## config.mk

```make
export PLATFORM = asap7
export DESIGN_NAME = breathe_ctrl
export DESIGN_NICKNAME = d
export VERILOG_FILES = /design/src/rtl/led_pkg.sv /design/src/rtl/btn_debounce.sv /design/src/rtl/breathe_ctrl.sv
export SDC_FILE = /design/constraint.sdc
export NUM_CORES = 1
export LEC_CHECK = 0
export ABC_AREA = 1
export BUFFER_PORTS_ARGS = -buffer_cell BUFx2_ASAP7_75t_R
export CORE_UTILIZATION = 28
export CORNER = BC
export CTS_BUF_LIST = BUFx4_ASAP7_75t_R BUFx8_ASAP7_75t_R BUFx16f_ASAP7_75t_R
export DETAILED_ROUTE_END_ITERATION = 16
export PLACE_DENSITY_LB_ADDON = 0.1
export SYNTH_ARGS = -nofsm -noshare
export SYNTH_HDL_FRONTEND = slang
export SYNTH_SLANG_ARGS = --single-unit
```

## constraint.sdc

```tcl
# times in ps, capacitances in fF
create_clock -name clk -period 695 [get_ports clk]
set_input_delay 139 -clock clk [delete_from_list [all_inputs] [get_ports clk]]
set_output_delay 139 -clock clk [all_outputs]
set_load 1 [all_outputs]
```

## src/rtl/led_pkg.sv

```systemverilog
// Shared LED pattern definitions: mode encodings and the default PWM period.
package led_pkg;

    localparam logic [1:0] MODE_OFF     = 2'd0;
    localparam logic [1:0] MODE_FULL    = 2'd1;
    localparam logic [1:0] MODE_BREATHE = 2'd2;
    localparam logic [1:0] MODE_CHASE   = 2'd3;

    localparam int unsigned DUTY_MAX_DEF = 25000;

endpackage

```

## src/rtl/btn_debounce.sv

```systemverilog
// Push-button synchroniser and debouncer with a 1-cycle rising-edge pulse.
module btn_debounce #(
    parameter int unsigned DEBOUNCE_CYC = 1000000
) (
    input  logic clk,
    input  logic rst,
    input  logic btn_in,
    output logic level,
    output logic rise
);

    localparam int unsigned     CNT_W  = $clog2(DEBOUNCE_CYC + 1);
    localparam logic [CNT_W-1:0] C_LAST = CNT_W'(DEBOUNCE_CYC - 1);

    logic             r_s1;
    logic             r_s2;
    logic [CNT_W-1:0] r_cnt;
    logic             r_level;
    logic             r_rise;

    // The count only runs while the synced level disagrees with the accepted
    // level, so any bounce back restarts it.
    always_ff @(posedge clk or posedge rst) begin
        if (rst) begin
            r_s1    <= 1'b0;
            r_s2    <= 1'b0;
            r_cnt   <= '0;
            r_level <= 1'b0;
            r_rise  <= 1'b0;
        end else begin
            r_s1   <= btn_in;
            r_s2   <= r_s1;
            r_rise <= 1'b0;
            if (r_s2 == r_level) begin
                r_cnt <= '0;
            end else if (r_cnt == C_LAST) begin
                r_cnt   <= '0;
                r_level <= r_s2;
                r_rise  <= r_s2;
            end else begin
                r_cnt <= r_cnt + CNT_W'(1);
            end
        end
    end

    assign level = r_level;
    assign rise  = r_rise;

endmodule

```

## src/rtl/breathe_ctrl.sv

```systemverilog
// Per-channel LED duty generator (OFF/FULL/BREATHE/CHASE), updated only at
// PWM period boundaries; mode is cycled by a debounced push button.
module breathe_ctrl
    import led_pkg::*;
#(
    parameter int unsigned NUM_CH       = 4,
    parameter int unsigned DUTY_W       = 16,
    parameter int unsigned DUTY_MAX     = DUTY_MAX_DEF,
    parameter int unsigned STEP         = 10,
    parameter int unsigned DEBOUNCE_CYC = 1000000
) (
    input  logic                     clk,
    input  logic                     rst,
    input  logic                     btn,
    input  logic                     period_done,
    output logic [NUM_CH*DUTY_W-1:0] duty_out,
    output logic                     duty_valid,
    output logic [1:0]               mode
);

    localparam int unsigned       SUM_W     = DUTY_W + 2;
    localparam int unsigned       OFS       = (2 * DUTY_MAX) / NUM_CH;
    localparam logic [SUM_W-1:0]  C_TWO_MAX = SUM_W'(2 * DUTY_MAX);
    localparam logic [SUM_W-1:0]  C_MAX     = SUM_W'(DUTY_MAX);
    localparam logic [SUM_W-1:0]  C_STEP    = SUM_W'(STEP);

    logic [NUM_CH*DUTY_W-1:0] r_duty;
    logic                     r_valid;
    logic [1:0]               r_mode;
    logic [1:0]               r_pend_mode;
    logic [DUTY_W:0]          r_phase;

    logic                     w_rise;
    logic                     w_level;
    logic [SUM_W-1:0]         w_sum;
    logic [DUTY_W:0]          w_phase_n;
    logic [SUM_W-1:0]         w_chs;
    logic [NUM_CH*DUTY_W-1:0] w_duty_n;
    logic                     w_anim;

    function automatic logic [DUTY_W-1:0] tri_fold(input logic [SUM_W-1:0] x);
        logic [SUM_W-1:0] y;
        y = (x <= C_MAX) ? x : (C_TWO_MAX - x);
        return y[DUTY_W-1:0];
    endfunction

    btn_debounce #(
        .DEBOUNCE_CYC(DEBOUNCE_CYC)
    ) u_btn (
        .clk   (clk),
        .rst   (rst),
        .btn_in(btn),
        .level (w_level),
        .rise  (w_rise)
    );

    // Next phase and duties, computed against the mode about to be applied.
    always_comb begin
        w_anim = (r_pend_mode == MODE_BREATHE) || (r_pend_mode == MODE_CHASE);
        w_sum  = {1'b0, r_phase} + C_STEP;
        if (w_sum >= C_TWO_MAX) begin
            w_sum = w_sum - C_TWO_MAX;
        end
        w_phase_n = (r_pend_mode != r_mode) ? C_STEP[DUTY_W:0] : w_sum[DUTY_W:0];
        w_chs     = '0;
        w_duty_n  = '0;
        for (int i = 0; i < int'(NUM_CH); i++) begin
            w_chs = {1'b0, w_phase_n};
            if (r_pend_mode == MODE_CHASE) begin
                w_chs = w_chs + SUM_W'(32'(i) * OFS);
            end
            if (w_chs >= C_TWO_MAX) begin
                w_chs = w_chs - C_TWO_MAX;
            end
            case (r_pend_mode)
                MODE_OFF:  w_duty_n[i*DUTY_W +: DUTY_W] = '0;
                MODE_FULL: w_duty_n[i*DUTY_W +: DUTY_W] = C_MAX[DUTY_W-1:0];
                default:   w_duty_n[i*DUTY_W +: DUTY_W] = tri_fold(w_chs);
            endcase
        end
    end

    // A same-cycle button edge only reaches pend_mode, so it is applied next period.
    always_ff @(posedge clk or posedge rst) begin
        if (rst) begin
            r_duty      <= '0;
            r_valid     <= 1'b0;
            r_mode      <= MODE_BREATHE;
            r_pend_mode <= MODE_BREATHE;
            r_phase     <= '0;
        end else begin
            r_valid <= 1'b0;
            if (w_rise) begin
                r_pend_mode <= r_pend_mode + 2'd1;
            end
            if (period_done) begin
                r_mode  <= r_pend_mode;
                r_valid <= 1'b1;
                r_duty  <= w_duty_n;
                if (w_anim) begin
                    r_phase <= w_phase_n;
                end
            end
        end
    end

    assign duty_out   = r_duty;
    assign duty_valid = r_valid;
    assign mode       = r_mode;

endmodule

```

==> results of run 1 <==
[worst max-delay path by stage]
stage / endpoint / cells after the start
after global routing: duty_out[37] / 31
final: duty_out[43] / 31
after detailed placement: duty_out[43] / 29
after floorplan: duty_out[41] / 29
after CTS: duty_out[43] / 29
after global placement: duty_out[43] / 29
[cell usage in the layout, fill, tap and decap left out, types with 4 or more instances in the layout]
master       instances
TIEHIx1            105
BUFx2               68
XNOR2x2             14
AOI21x1             69
NOR2x1             159
AND2x2              70
XOR2x2              88
NOR2x2              13
NAND3x1             28
INVx1              239
OAI22x1             10
NAND2x2             11
OA21x2              11
DFFASRHQNx1        105
INVx2               13
OR4x1                5
BUFx3               39
BUFx8                9
BUFx6f               4
NOR3x1              19
NAND2x1            194
AND3x1              43
OAI21x1            150
AO21x1              89
[logic make-up after synthesis]
family	count (synthesis)	share of synthesized area, %
flip-flops	105	24.6
AND/OR/NAND/NOR	552	33.1
XOR/XNOR	103	10.2
buffers and inverters	296	9.16
other	2	0.0540
AO/OA/AOI/OAI	337	22.9
[per-stage QoR]
step                worst slack (ps)  hold slack, ps  power [W]  area [um2]  utilization (%)
finish                          31.9            32.6   0.000875         181             31.7
global route                   0.973            33.7   0.000916         181             31.7
CTS                             19.7            32.1   0.000881         179             31.5
detailed placement              22.9            31.4   0.000705         176             30.9
global placement                26.0            32.5   0.000705         176             30.9
floorplan                       85.6            30.8   0.000647         167                -
[flip-flops by register name, indices dropped and copies added, names as in the netlist]
| register | flops |
|---|---|
| r_phase | 17 |
| duty_out | 59 |
| mode | 2 |
| u_btn.rise | 1 |
| u_btn.r_cnt | 20 |
| duty_valid | 1 |
| u_btn.r_s2 | 1 |
| r_pend_mode | 2 |
| u_btn.level | 1 |
| u_btn.r_s1 | 1 |
[repair_timing]
action / CTS / global route
resized for setup: 0 / 0
endpoints found under the hold margin: 0 / 0
hold buffers: 0 / 0
setup buffers: 0 / 13
endpoints found under the setup margin: 0 / 3
[synthesized netlist by cell type (3+ instances only)]
library cell,count,area share [%]
DFFASRHQNx1,105,25
XNOR2x2,14,1.4
OAI21x1,150,11
NAND2x2,11,0.99
AND3x1,43,2.3
INVx1,240,6.5
NOR3x1,19,1.9
NOR2x1,160,8.6
AND2x2,70,3.8
OA21x2,11,0.69
OAI22x1,10,0.90
NAND2x1,194,10
AO21x1,89,4.8
OR4x1,5,0.32
NOR2x2,12,1.1
INVx2,12,0.43
BUFx3,3,0.16
BUFx2,32,1.4
BUFx6f,4,0.36
NAND3x1,28,2.8
XOR2x2,88,8.7
AOI21x1,69,5.0
[power breakdown]
part | total, W | switching [W] | internal [W]
registers | 0.000155 | 0.00000543 | 0.000150
clock network | 0.000174 | 0.000104 | 0.0000697
logic | 0.000545 | 0.000336 | 0.000209
[critical path: cells and delay by family (launching register included)]
kind	cells	cell delay [ps]
buffers and inverters	5	82
DFF	1	55
AOI/OAI and AO/OA	7	114
and+or+nand+nor	19	379
[metal layers]
metal  vias up  track usage (%)
M1        4622                -
M2        6582             16.9
M3         254             15.4
M4          49             1.32
M5           0             1.41
M6           0                0
M7           -                0
[area by class of cell]
| class | count | area (um2) | area share, % |
|---|---|---|---|
| Inverter | 255 | 11.4 | 6.33 |
| Multi-Input combinational cell | 992 | 107 | 59.4 |
| Clock buffer | 9 | 1.57 | 0.871 |
| Tap cell | 176 | 5.13 | 2.84 |
| Timing Repair Buffer | 111 | 8.95 | 4.95 |
| Sequential cell | 105 | 39.8 | 22.0 |
| Tie cell | 107 | 4.68 | 2.59 |
| Clock inverter | 7 | 1.85 | 1.02 |
==> impl_metrics.yaml, run 1 <==
outcome:
  run_status: "finished, final reports clean"
worst_setup_path:
  crit_fanout: 10
  r2r_end: "duty_out[43]"
  cpPeakStageDelay_ps: 55
  cp.required_ps: 729
  path_class: "flip-flop to flip-flop"
  cp_slowest_cell: "DFFASRHQNx1"
  startpoint: "r_phase[8]"
  cp-start-kind: "flip-flop"
  arrival_ps: 697
  crit_top_cell: "NAND2x1"
  reg2reg_setup_slack_ps: 32
  end_kind: "flip-flop"
  timing.rr.start: "r_phase[8]"
  reg2regPathDepth: 31
sta:
  post-route-period-util_pct: 95.4
  rsz0062_at_grt: "false"
  finClkSkew_ps: 3.73
  finalMaxSlewViolations: 0
  relSlewSlack_pct: 27.1
  period_needed_ps: 663
  hold_viol_final: 0
  finalSetupViolCount: 0
  fmax_mhz: 1510
  fin_setup_tns_ps: 0
  max_slew.worst_pin.slew_ps: 233
synth:
  ys_warn_count: 1
  ys_seq_elements: 105
  async_reset_ff_share_pct: 100
  syn_inst: 1395
  synth_area_um2: 162
  synth_cell_types: 40
  synthFlopType: "DFFASRHQNx1"
  avgSynthCellArea_um2: 0.116
  seq_area_frac_synth_pct: 24.6
global_route:
  gr-total-overflow: 0
  grt_max_degree: 57
  grt_pass1_vias: 10900
  grt_pass1_wl_mm: 6.09
  grt_use_total_pct: 7.25
placed_design:
  placed_cells: 1733
  dp_hpwl_mm: 3.13
  io_buffer_count: 68
  place.gp.congestion: 0.549
clock_tree:
  clkTransAtPathRegs_ps: 18
  cts_tree: "built"
  cts.sinks: 105
  clkLatencyLatePin_ps: 47
  cts_made_buffers: 9
  cts_root_buffer: "BUFx8"
  cts_htree_levels: 3
  clockBufferDepth: 2
floorplan:
  rows: 88
  die_area_um2: 679
  io_pins: 71
  die_w_um: 26.1
  core_area_um2: 570
  start_util_pct: 28.4
  die_y_um: 26.1
route:
  ant_nets: 0
  vias: 11500
  m3_length_mm: 2.04
  dr.first_iter.drc_count: 164
  wl_m4_um: 147
  drc: 0
  vias_per_cell: 6.53
  top_layer: "M5"
  wl_per_cell_um: 2.25
  drt-total-wl_mm: 3.97
  dr.pass1.iters: 3
  wl_m2_mm: 1.72
power_and_ir_drop:
  powerDensity_mw_per_mm2: 4840
  vdd_drop_max_mv: 1.48
  leakagePower_nw: 101
finish:
  final_cell_count_no_fill: 1762
  nets: 1585
  areaGrowthSynthToFinish_pct: 11.6
  final_layout_size_suffix_gt1_share_pct: 22.4
  fillers: 2820
  diodes: 0
min_path:
  holdPathEnd: "u_btn.r_s2"
  hold_path.startpoint: "u_btn.r_s1"
  holdCritPathClass: "flip-flop to flip-flop"
  min_path_cells: 1
run:
  max_cap_violations: 0
Power figures use the tool's default switching activity.
==> inputs of run 2 (changes only) <==
ABC_AREA = unset   (was 1)
CTS_CLUSTER_DIAMETER = 5   (was unset)
SLEW_MARGIN = 15   (was unset)
==> impl_metrics.yaml, run 2 <==
outcome:
  run_status: "finished, final reports clean"
route:
  dr.first_iter.drc_count: 419
  wl_m4_um: 234
  wl_per_cell_um: 2.96
  wl_m2_mm: 2.21
  dr.pass1.iters: 4
  vias: 13600
  vias_per_cell: 8.19
  m3_length_mm: 2.39
  drc: 0
  ant_nets: 0
  drt-total-wl_mm: 4.93
clock_tree:
  cts.sinks: 105
  cts_tree: "built"
  cts_htree_levels: 3
  clockBufferDepth: 2
  clkTransAtPathRegs_ps: 20
  cts_root_buffer: "BUFx8"
  cts_resized: 0
  post_cts.repair.setup_buffers: 0
  cts_hold_buf: 0
  clkLatencyLatePin_ps: 50
  cts_made_buffers: 9
worst_setup_path:
  cp-start-kind: "flip-flop"
  critPathBufInv: 1
  end_kind: "flip-flop"
  cp_slowest_cell: "DFFASRHQNx1"
  reg2regPathDepth: 17
  crit_fanout: 11
  path_depth: 17
  path_class: "flip-flop to flip-flop"
  reg2reg_setup_slack_ps: 35
  cp.required_ps: 739
  crit_family: "compound AO/OA/AOI/OAI gates"
  arrival_ps: 704
  crit_top_cell: "AO21x1"
  crit_chain: "OR3x1 -> OR3x1 -> XNOR2x2 -> AND5x2 -> AOI221x1 -> AO21x1 -> AO21x1 -> AND3x4 -> XNOR2x1 -> OR3x1 -> AO21x2 -> NAND2x1 -> AO21x1 -> AO21x1 -> INVx1 -> OA211x2 -> OR4x1"
  cpPeakStageDelay_ps: 65
synth:
  ys_seq_elements: 105
  ys_warn_count: 1
  synthFlopType: "DFFASRHQNx1"
  avgSynthCellArea_um2: 0.125
  synth.most_common_cell: "NAND2x1"
  synth_area_um2: 170
  synthTopCellsByCount: "NAND2x1 (112), INVx1 (109), DFFASRHQNx1 (105)"
  synth_area_leader_cell: "DFFASRHQNx1"
  ys_top_cells_by_area: "DFFASRHQNx1 (23%), XNOR2x2 (7.0%), NAND2x1 (5.8%)"
  synth_cell_types: 51
  async_reset_ff_share_pct: 100
  synth_top_area_share_pct: 23.4
  seq_area_frac_synth_pct: 23.4
  syn_inst: 1362
sta:
  fmax_mhz: 1520
  fin_setup_tns_ps: 0
  relSlewSlack_pct: 25.8
  rsz0062_at_grt: "false"
  finalSetupViolCount: 0
  max_slew.worst_pin.slew_ps: 237
  hold_viol_final: 0
  finClkSkew_ps: 4.89
  post-route-period-util_pct: 94.9
  finalMaxSlewViolations: 0
  period_needed_ps: 660
floorplan:
  core_area_um2: 605
  io_pins: 71
  rows: 91
  die_y_um: 26.7
  start_util_pct: 28.1
  die_w_um: 26.7
  die_area_um2: 710
placed_design:
  placed_cells: 1649
  dp_hpwl_mm: 3.80
  place.gp.congestion: 0.592
  dpl_cell_area_um2: 179
  io_buffer_count: 68
global_route:
  m4_usage_pct: 1.40
  grt_pass1_vias: 11700
  gr-total-overflow: 0
  busiest_layer: "M2"
  grt_use_total_pct: 8.29
  grt_use_m3_pct: 16.4
  grt_pass1_wl_mm: 7.23
  grtUsagem2_pct: 21.1
  grt_max_degree: 56
power_and_ir_drop:
  vdd_drop_max_mv: 1.36
  switching_share_pct: 41.7
  p_switching_w: 0.000193
  p_int_w: 0.000269
  comb_power_share_pct: 29.2
  seqPwrFrac_pct: 31.8
  powerDensity_mw_per_mm2: 2520
  leakagePower_nw: 112
  pwr-share-clk_pct: 39.0
run:
  max_cap_violations: 0
finish:
  final_cell_count_no_fill: 1665
  largest_reg_flops: 59
  final_common_cell: "NAND2x1"
  final_layout_size_suffix_gt1_share_pct: 30.1
  nets: 1482
  layout_common_cells: "NAND2x1 (112), INVx1 (108), DFFASRHQNx1 (105), TIEHIx1 (105), AO21x1 (104)"
  finish.utilization_pct: 30.3
  areaGrowthSynthToFinish_pct: 7.57
  design_area_um2: 183
  fillers: 2889
  diodes: 0
min_path:
  holdCritPathClass: "flip-flop to flip-flop"
  min_path_cells: 1
-- run 2: metal layers --
layer / vias up / share of wire, %
M7: - / 0.12
M1: 5013 / -
M4: 114 / 4.7
M2: 7949 / 45
M5: 4 / 1.8
M3: 557 / 48
M6: 2 / 0.020
-- run 2: through the flow --
step	hold slack [ps]	power (W)	worst slack, ps
floorplan	30.8	0.000268	128
global placement	32.1	0.000286	51.7
detailed placement	32.9	0.000286	44.5
CTS	33.0	0.000467	39.4
global route	34.4	0.000481	13.0
finish	33.3	0.000461	35.2
-- run 2: layout make-up --
type | instances | area (um2) | area share (%)
clock inverter | 7 | 2.11 | 1.16
tie | 107 | 4.68 | 2.56
multi-input combinational | 1061 | 118 | 64.6
inverter | 109 | 4.78 | 2.61
tap | 182 | 5.31 | 2.90
clock buffer | 9 | 1.57 | 0.860
timing repair buffer | 85 | 6.44 | 3.52
sequential | 105 | 39.8 | 21.7
-- run 2: path summary, 6_finish.rpt --
| path | startpoint | endpoint |
|---|---|---|
| setup / recovery | r_phase[4] | duty_out[39] |
| hold / removal | u_btn.r_s1 | u_btn.r_s2 |
| setup reg to reg | r_phase[4] | duty_out[39] |
| hold reg to reg | u_btn.r_s1 | u_btn.r_s2 |
| max in group asynchronous | rst | mode[1] |
| min in group asynchronous | rst | duty_out[25] |
-- run 2: cell families (layout without fill, tap and decap cells) --
| logic type | after synthesis | count (layout) | share of synthesized area, % |
|---|---|---|---|
| other cells | 2 | 107 | 0.0514 |
| compound gates | 389 | 389 | 27.7 |
| xor+xnor | 105 | 105 | 10.0 |
| buf+inv | 194 | 210 | 7.02 |
| flops | 105 | 105 | 23.4 |
| simple gates | 567 | 567 | 31.8 |
-- run 2: power groups by stage --
stage	sequential [W]	combinational, W	clock (W)
6_report	0.000147	0.000135	0.000180
5_1_grt	0.000147	0.000141	0.000193
3_5_place_dp	0.000151	0.000135	0
2_1_floorplan	0.000151	0.000117	0
3_3_place_gp	0.000151	0.000135	0
4_1_cts	0.000147	0.000135	0.000185
==> inputs of run 3 (changes only) <==
ABC_AREA = 1   (was unset)
ABC_CLOCK_PERIOD_IN_PS = 695   (was unset)
GPL_TIMING_DRIVEN = 0   (was unset)
==> impl_metrics.yaml, run 3 (synthesized netlist as in run 1, its figures left out) <==
outcome:
  run_status: "finished, final reports clean"
sta:
  setup_slack_ps: 31.2
  finalMaxSlewViolations: 0
  max_slew.worst_pin.slew_ps: 103
  rsz0062_at_grt: "false"
  hold_viol_final: 0
  post-route-period-util_pct: 95.5
  fmax_mhz: 1510
  relSlewSlack_pct: 67.7
  period_needed_ps: 664
  finClkSkew_ps: 3.47
  finalSetupViolCount: 0
power_and_ir_drop:
  vdd_drop_max_mv: 1.36
  leakagePower_nw: 103
  powerDensity_mw_per_mm2: 4800
floorplan:
  die_w_um: 26.1
  start_util_pct: 28.4
  die_area_um2: 679
  die_y_um: 26.1
  io_pins: 71
  core_area_um2: 570
  rows: 88
worst_setup_path:
  critPathBufInv: 8
  arrival_ps: 697
  cp.required_ps: 728
  path_depth: 31
  reg2regPathDepth: 31
  path_class: "flip-flop to flip-flop"
  cpPeakStageDelay_ps: 57
  cp_slowest_cell: "DFFASRHQNx1"
  crit_family: "simple AND/OR/NAND/NOR gates"
  cp-start-kind: "flip-flop"
  end_kind: "flip-flop"
  crit_fanout: 10
clock_tree:
  clkLatencyLatePin_ps: 48
  cts_htree_levels: 3
  cts_made_buffers: 9
  cts_tree: "built"
  cts.sinks: 105
  clkTransAtPathRegs_ps: 18
  clockBufferDepth: 2
  cts_hold_buf: 0
  cts_root_buffer: "BUFx8"
finish:
  final_common_cell: "INVx1"
  finish.utilization_pct: 32.0
  largest_reg_flops: 59
  layout_common_cells: "INVx1 (236), NAND2x1 (194), NOR2x1 (160)"
  final_layout_size_suffix_gt1_share_pct: 23.4
  design_area_um2: 183
  final_cell_count_no_fill: 1779
  nets: 1602
  areaGrowthSynthToFinish_pct: 12.7
  diodes: 0
route:
  dr.pass1.iters: 4
  m3_length_mm: 2.08
  dr.first_iter.drc_count: 150
  vias: 11600
  wl_m2_mm: 1.85
  wl_per_cell_um: 2.33
  vias_per_cell: 6.54
  drt-total-wl_mm: 4.14
  wl_m4_um: 152
  drc: 0
  ant_nets: 0
run:
  max_cap_violations: 0
placed_design:
  place.gp.congestion: 0.569
  dp_hpwl_mm: 3.35
  place_ws_ps: 0.223
  io_buffer_count: 68
  placed_cells: 1746
  dpl_cell_area_um2: 177
global_route:
  grt_use_total_pct: 7.52
  gr-total-overflow: 0
  grt_pass1_wl_mm: 6.22
  grt_pass1_vias: 10700
  grt_max_degree: 42
min_path:
  holdCritPathClass: "flip-flop to flip-flop"
  min_path_cells: 1
[run 3: where the power goes]
part,switching [W],internal [W]
clock,0.000101,0.0000685
combinational,0.000339,0.000212
sequential,0.00000533,0.000150
total,0.000446,0.000431
[run 3: worst paths after layout]
kind                                 start  slack [ps]               to
worst max-delay path            r_phase[4]          31     duty_out[17]
worst min-delay path            u_btn.r_s1          30       u_btn.r_s2
worst max register to register  r_phase[4]          31     duty_out[17]
worst min register to register  u_btn.r_s1          30       u_btn.r_s2
max in group asynchronous              rst         497     duty_out[56]
min in group asynchronous              rst         100  u_btn.r_cnt[10]
[run 3: final cells by class]
cell class / instances / area [um2]
tie: 107 / 4.68
multi-input combinational: 992 / 107
fill: 2878 / 387
timing repair buffer: 87 / 7.38
sequential: 105 / 39.8
buffer: 41 / 3.40
clock buffer: 9 / 1.57
tap: 176 / 5.13
inverter: 255 / 11.5
clock inverter: 7 / 1.81
[run 3: stage by stage]
stage | TNS, ps | hold WS (ps) | power, W
6_report | 0 | 30.0 | 0.000877
5_1_grt | 0 | 32.9 | 0.000918
4_1_cts | -0.120 | 31.0 | 0.000880
3_5_place_dp | 0 | 33.1 | 0.000706
3_3_place_gp | 0 | 32.0 | 0.000705
2_1_floorplan | 0 | 30.8 | 0.000647
[run 3: repair_timing]
item / 4_1_cts / 5_1_grt
gates resized for setup: 0 / 3
setup buffers: 3 / 14
pin swaps: 1 / 5
endpoints found under the setup margin: 2 / 34
[run 3: layer usage]
metal / track usage, % / vias up / part of all wire, %
M1: - / 4657 / -
M2: 18.0 / 6639 / 45
M3: 15.8 / 283 / 50
M4: 1.43 / 50 / 3.7
M5: 1.18 / 0 / 1.3
M6: 0 / 0 / 0
M7: 0 / - / 0
